### src/rtl/seq_divider_pkg.sv
// Shared definitions for the sequential restoring divider.
package seq_divider_pkg;

    // Default operand/result width.
    localparam int DIV_LENGTH = 32;

    // Controller states.
    typedef enum logic [1:0] {
        DIV_IDLE = 2'd0,
        DIV_CALC = 2'd1,
        DIV_DONE = 2'd2
    } div_state_e;

endpackage

### src/rtl/seq_divider_div_step.sv
// One restoring-division iteration: shift {r,q} left, trial-subtract d,
// keep the difference and set the new quotient bit when it is non-negative.
module div_step #(
    parameter int LENGTH = 32
) (
    input  logic [LENGTH:0]   r,
    input  logic [LENGTH-1:0] q,
    input  logic [LENGTH-1:0] d,
    output logic [LENGTH:0]   r_next,
    output logic [LENGTH-1:0] q_next
);

    logic [LENGTH:0] r_shifted;
    logic [LENGTH:0] trial;

    // Shift, trial-subtract and select the restored or reduced remainder.
    always_comb begin
        r_shifted = {r[LENGTH-1:0], q[LENGTH-1]};
        trial     = r_shifted - {1'b0, d};
        r_next    = r_shifted;
        q_next    = {q[LENGTH-2:0], 1'b0};
        if (!trial[LENGTH]) begin
            r_next = trial;
            q_next = {q[LENGTH-2:0], 1'b1};
        end
    end

endmodule

### src/rtl/seq_divider.sv
// Multi-cycle unsigned restoring divider with start/busy/done handshake.
// One quotient bit per cycle; divide-by-zero bypasses the iteration.
import seq_divider_pkg::*;

module seq_divider #(
    parameter int LENGTH = DIV_LENGTH
) (
    input  logic              clk,
    input  logic              rst_n,
    input  logic              start,
    input  logic [LENGTH-1:0] dividend,
    input  logic [LENGTH-1:0] divisor,
    output logic              busy,
    output logic              done,
    output logic [LENGTH-1:0] quotient,
    output logic [LENGTH-1:0] remainder,
    output logic              div_by_zero
);

    localparam int CW = $clog2(LENGTH);

    div_state_e        state;
    div_state_e        state_next;
    logic [LENGTH:0]   r_reg;
    logic [LENGTH-1:0] q_reg;
    logic [LENGTH-1:0] d_reg;
    logic [CW-1:0]     cnt;
    logic [LENGTH:0]   r_next;
    logic [LENGTH-1:0] q_next;
    logic              accept;
    logic              zero_div;
    logic              last_iter;

    div_step #(.LENGTH(LENGTH)) u_step (
        .r      (r_reg),
        .q      (q_reg),
        .d      (d_reg),
        .r_next (r_next),
        .q_next (q_next)
    );

    assign zero_div  = (divisor == '0);
    assign last_iter = (cnt == CW'(LENGTH - 1));

    // State register.
    always_ff @(posedge clk or negedge rst_n) begin
        if (!rst_n) begin
            state <= DIV_IDLE;
        end else begin
            state <= state_next;
        end
    end

    // Next-state decode and handshake outputs.
    always_comb begin
        state_next = state;
        accept     = 1'b0;
        busy       = 1'b0;
        done       = 1'b0;
        case (state)
            DIV_IDLE: begin
                if (start) begin
                    accept     = 1'b1;
                    state_next = zero_div ? DIV_DONE : DIV_CALC;
                end
            end
            DIV_CALC: begin
                busy = 1'b1;
                if (last_iter) begin
                    state_next = DIV_DONE;
                end
            end
            DIV_DONE: begin
                done       = 1'b1;
                state_next = DIV_IDLE;
            end
            default: begin
                state_next = DIV_IDLE;
            end
        endcase
    end

    // Operand capture and per-cycle iteration of the working registers.
    always_ff @(posedge clk or negedge rst_n) begin
        if (!rst_n) begin
            r_reg <= '0;
            q_reg <= '0;
            d_reg <= '0;
            cnt   <= '0;
        end else if (accept) begin
            r_reg <= '0;
            q_reg <= dividend;
            d_reg <= divisor;
            cnt   <= '0;
        end else if (state == DIV_CALC) begin
            r_reg <= r_next;
            q_reg <= q_next;
            cnt   <= cnt + 1'b1;
        end
    end

    // Result registers: loaded on the edge entering DONE so they are valid
    // together with the done pulse, and held until the next result.
    always_ff @(posedge clk or negedge rst_n) begin
        if (!rst_n) begin
            quotient    <= '0;
            remainder   <= '0;
            div_by_zero <= 1'b0;
        end else if (accept && zero_div) begin
            quotient    <= '1;
            remainder   <= dividend;
            div_by_zero <= 1'b1;
        end else if ((state == DIV_CALC) && last_iter) begin
            quotient    <= q_next;
            remainder   <= r_next[LENGTH-1:0];
            div_by_zero <= 1'b0;
        end
    end

endmodule

### config.mk
export PLATFORM = ihp-sg13g2
export DESIGN_NAME = seq_divider
export DESIGN_NICKNAME = d
export VERILOG_FILES = /design/src/rtl/seq_divider_pkg.sv /design/src/rtl/seq_divider_div_step.sv /design/src/rtl/seq_divider.sv
export SDC_FILE = /design/constraint.sdc
export NUM_CORES = 1
export LEC_CHECK = 0
export BUFFER_PORTS_ARGS = -buffer_cell sg13g2_buf_2
export CORE_ASPECT_RATIO = 1.25
export CORE_MARGIN = 22
export CORE_UTILIZATION = 45
export DETAILED_ROUTE_END_ITERATION = 7
export GPL_TIMING_DRIVEN = 0
export PLACE_DENSITY_LB_ADDON = 0.05
export SLEW_MARGIN = 20
export SYNTH_ARGS = -nofsm -noshare
export SYNTH_HDL_FRONTEND = slang
export SYNTH_SLANG_ARGS = --single-unit
### constraint.sdc
create_clock -name clk -period 3 [get_ports clk]
set_input_delay 0.45 -clock clk [delete_from_list [all_inputs] [get_ports clk]]
set_output_delay 0.45 -clock clk [all_outputs]
set_load 0.005 [all_outputs]
==> results.toml <==
[grt]
grt_pass1_vias = 8405
grt_max_degree = 17
antenna_found_initial = 0
grt_use_total_pct = 9.87
grt_overflow = 0
grt_pass1_wl_um = 60600

[timing]
period_share_pct = 91.7
slew_violations = 0
relSlewSlack_pct = 84.0
finalSetupTns_ns = 0
rsz0062_at_grt = "false"
skew_ns = 0.00956
drv_fanout = 1
period_needed_ns = 2.75
setup_viol = 0
worst_pin_slew_ns = 0.401
hold_viol = 0
max_clock_freq_mhz = 364

[route]
metal3WireLength_um = 18200
wl_metal4_um = 1190
dr.pass1.iters = 4
drtAntennaViolNets = 0
viasPerCell = 6.32
num_vias = 8166
dr.max_layer_used = "Metal5"
drtIter0Drc = 434
drt_wl_total_um = 40500
wl_per_cell_um = 31.4
drc = 0
wl_metal2_um = 21100

[clock_network]
cts_max_level = 5
clkTransAtPathRegs_ns = 0.03
root_buffer = "buf_8"
clock-sinks = 168
clock_path_buffers = 3
cts_buffers = 49
clk_latency_ns = 0.37
cts_tree = "built"

[power]
p_comb_share_pct = 40.1
power_frac_clock_pct = 18.7
irDropWorstVdd_v = 0.00798
p_seq_share_pct = 41.2
power_uw = 12500
p_int_uw = 8510
power_density_nw_per_um2 = 635
power_switching_uw = 4030
p_leak_uw = 1.13
swShare_pct = 32.1

[synthesis]
synth_area_um2 = 16400
ys_top_cells_by_count = "o21ai_1, dfrbpq_1, nand2_1"
avgSynthCellArea_um2 = 16.0
yosysMostFrequentCell = "o21ai_1"
synth_flop_cell = "dfrbpq_1"
ys_types = 33
synth_area_leaders = "dfrbpq_1, o21ai_1, nand2_1, a22oi_1, nand3_1"
syn_nets = 1089
syn_inst = 1022
ys_ff_latch = 168
yosysWarnings = 1
synth.largest_area_cell = "dfrbpq_1"
synth_top_area_share_pct = 50.2
ys_seq_area_share_pct = 50.2

[critical_path]
crit_required_ns = 3.24
crit_type = "reg2reg"
critPathArrivalTime_ns = 2.99
critPathMaxFanout = 8
start_kind = "flop"
crit_path_end_kind = "flop"

[placed_design]
dpl.hpwl_um = 32500
port-buffer-count = 133
place.gp.congestion = 0.518

[floorplanning]
tap_cells = 0
initial_core_util_pct = 45.5
die_area_um2 = 55300
num_rows = 56
fp.coreArea_um2 = 36100
pin_count = 134
die_y_um = 257
die_width_um = 215

[layout]
area_growth_pct = 20.5
drive_gt1_share_pct = 16.0
num_antenna_cells = 0
final_net_count = 1353

[run_status]
outcome = "complete, but fails checks"
violations = "fanout limit"

[job]
maxCapViolations = 0

[hold_path]
hold_path_class = "in2reg"
[path summary, 6_finish.rpt]
kind	depth (start not counted)	start	slack (ns)	end
max reg2reg	18	d_reg[18]$_DFFE_PN0P_	0.25	r_reg[12]$_DFFE_PN0P_
min reg2reg	2	r_reg[27]$_DFFE_PN0P_	0.29	r_reg[27]$_DFFE_PN0P_
min	3	divisor[12]	0.25	d_reg[12]$_DFFE_PN0P_
max in group asynchronous	5	rst_n	1.74	q_reg[6]$_DFFE_PN0P_
max	18	d_reg[18]$_DFFE_PN0P_	0.25	r_reg[12]$_DFFE_PN0P_
min in group asynchronous	3	rst_n	0.64	r_reg[21]$_DFFE_PN0P_
[cells in the final DEF (no fill, tap or decap)]
master    instances
o21ai_1         171
a21oi_1          29
and4_1            2
nor4_2            2
nor2b_1          33
mux2_1           19
xor2_1           28
nand2b_1         21
xnor2_1          29
a21oi_2           1
or4_1             7
or2_1             3
nand3_1          55
buf_4             2
buf_2           140
buf_16           17
inv_1            73
or3_1             5
buf_8            42
nor3_1           13
a221oi_1         10
nor2_1           31
nand4_1          16
and3_1            7
dfrbpq_1        168
nor2b_2           3
and2_1            7
a22oi_1          64
nand3b_1          7
nor4_1           13
a21o_1            8
nand2_1         125
buf_1           141
[routing by layer]
metal | vias to the layer above | global-route usage [%]
Metal4 | 2 | 0.113
Metal5 | - | 0
Metal1 | 4218 | -
Metal2 | 3759 | 24.6
Metal3 | 187 | 15.7
[stage by stage]
stage          setup WS (ns)  utilization (%)  cells  area (um2)  hold slack, ns
4_1_cts                0.145             54.7   1290       19700           0.221
6_report               0.249             54.8   1292       19800           0.246
2_1_floorplan          0.779                -   1022       16400           0.257
5_1_grt               0.0619             54.8   1292       19800           0.214
3_3_place_gp           0.155             48.8   1155       17600           0.278
3_5_place_dp         -0.0545             50.4   1232       18200           0.283
[what timing repair did]
item | in CTS | in global routing
endpoints found under the setup margin | 20 | 12
pin swaps | 1 | 0
hold endpoints to repair | 0 | 0
gates resized for setup | 0 | 3
setup buffers | 1 | 0
hold buffers | 0 | 0
[worst max-delay path, cell delays in order (launching register included)]
cell and delay, ns:
dfrbpq_1 0.19, buf_8 0.07, buf_1 0.14, nand2b_1 0.13
nand4_1 0.17, or3_1 0.21, or4_1 0.20, a21oi_2 0.11
or4_1 0.15, buf_8 0.08, and4_1 0.17, nor4_2 0.07
nor4_2 0.16, buf_8 0.13, buf_8 0.08, buf_2 0.14
nand3b_1 0.12, xnor2_1 0.18, o21ai_1 0.11
[area by class of cell]
cell class	count	area, um2
buffer	80	771
clock buffer	49	1500
clock inverter	8	43.5
fill	2084	16300
inverter	65	354
multi-input combinational	709	7040
sequential	168	8230
timing repair buffer	213	1810
[cell families (layout without fill, tap and decap cells)]
group,count (synthesis),count (layout),synth area share [%]
simple gates,350,350,18.9
compound gates,283,283,16.9
flops,168,168,50.2
buf+inv,145,415,6.86
xor+xnor,57,57,5.05
mux,19,19,2.10
[power groups by stage]
stage               logic, uW  registers (uW)  clock network, uW
floorplan                3480            5070                  0
global placement         4820            5190                  0
detailed placement       5000            5190                  0
CTS                      5050            5170               2370
global route             5630            5260               2470
finish                   5020            5170               2350
No activity file was read; power rests on OpenSTA's default activity.
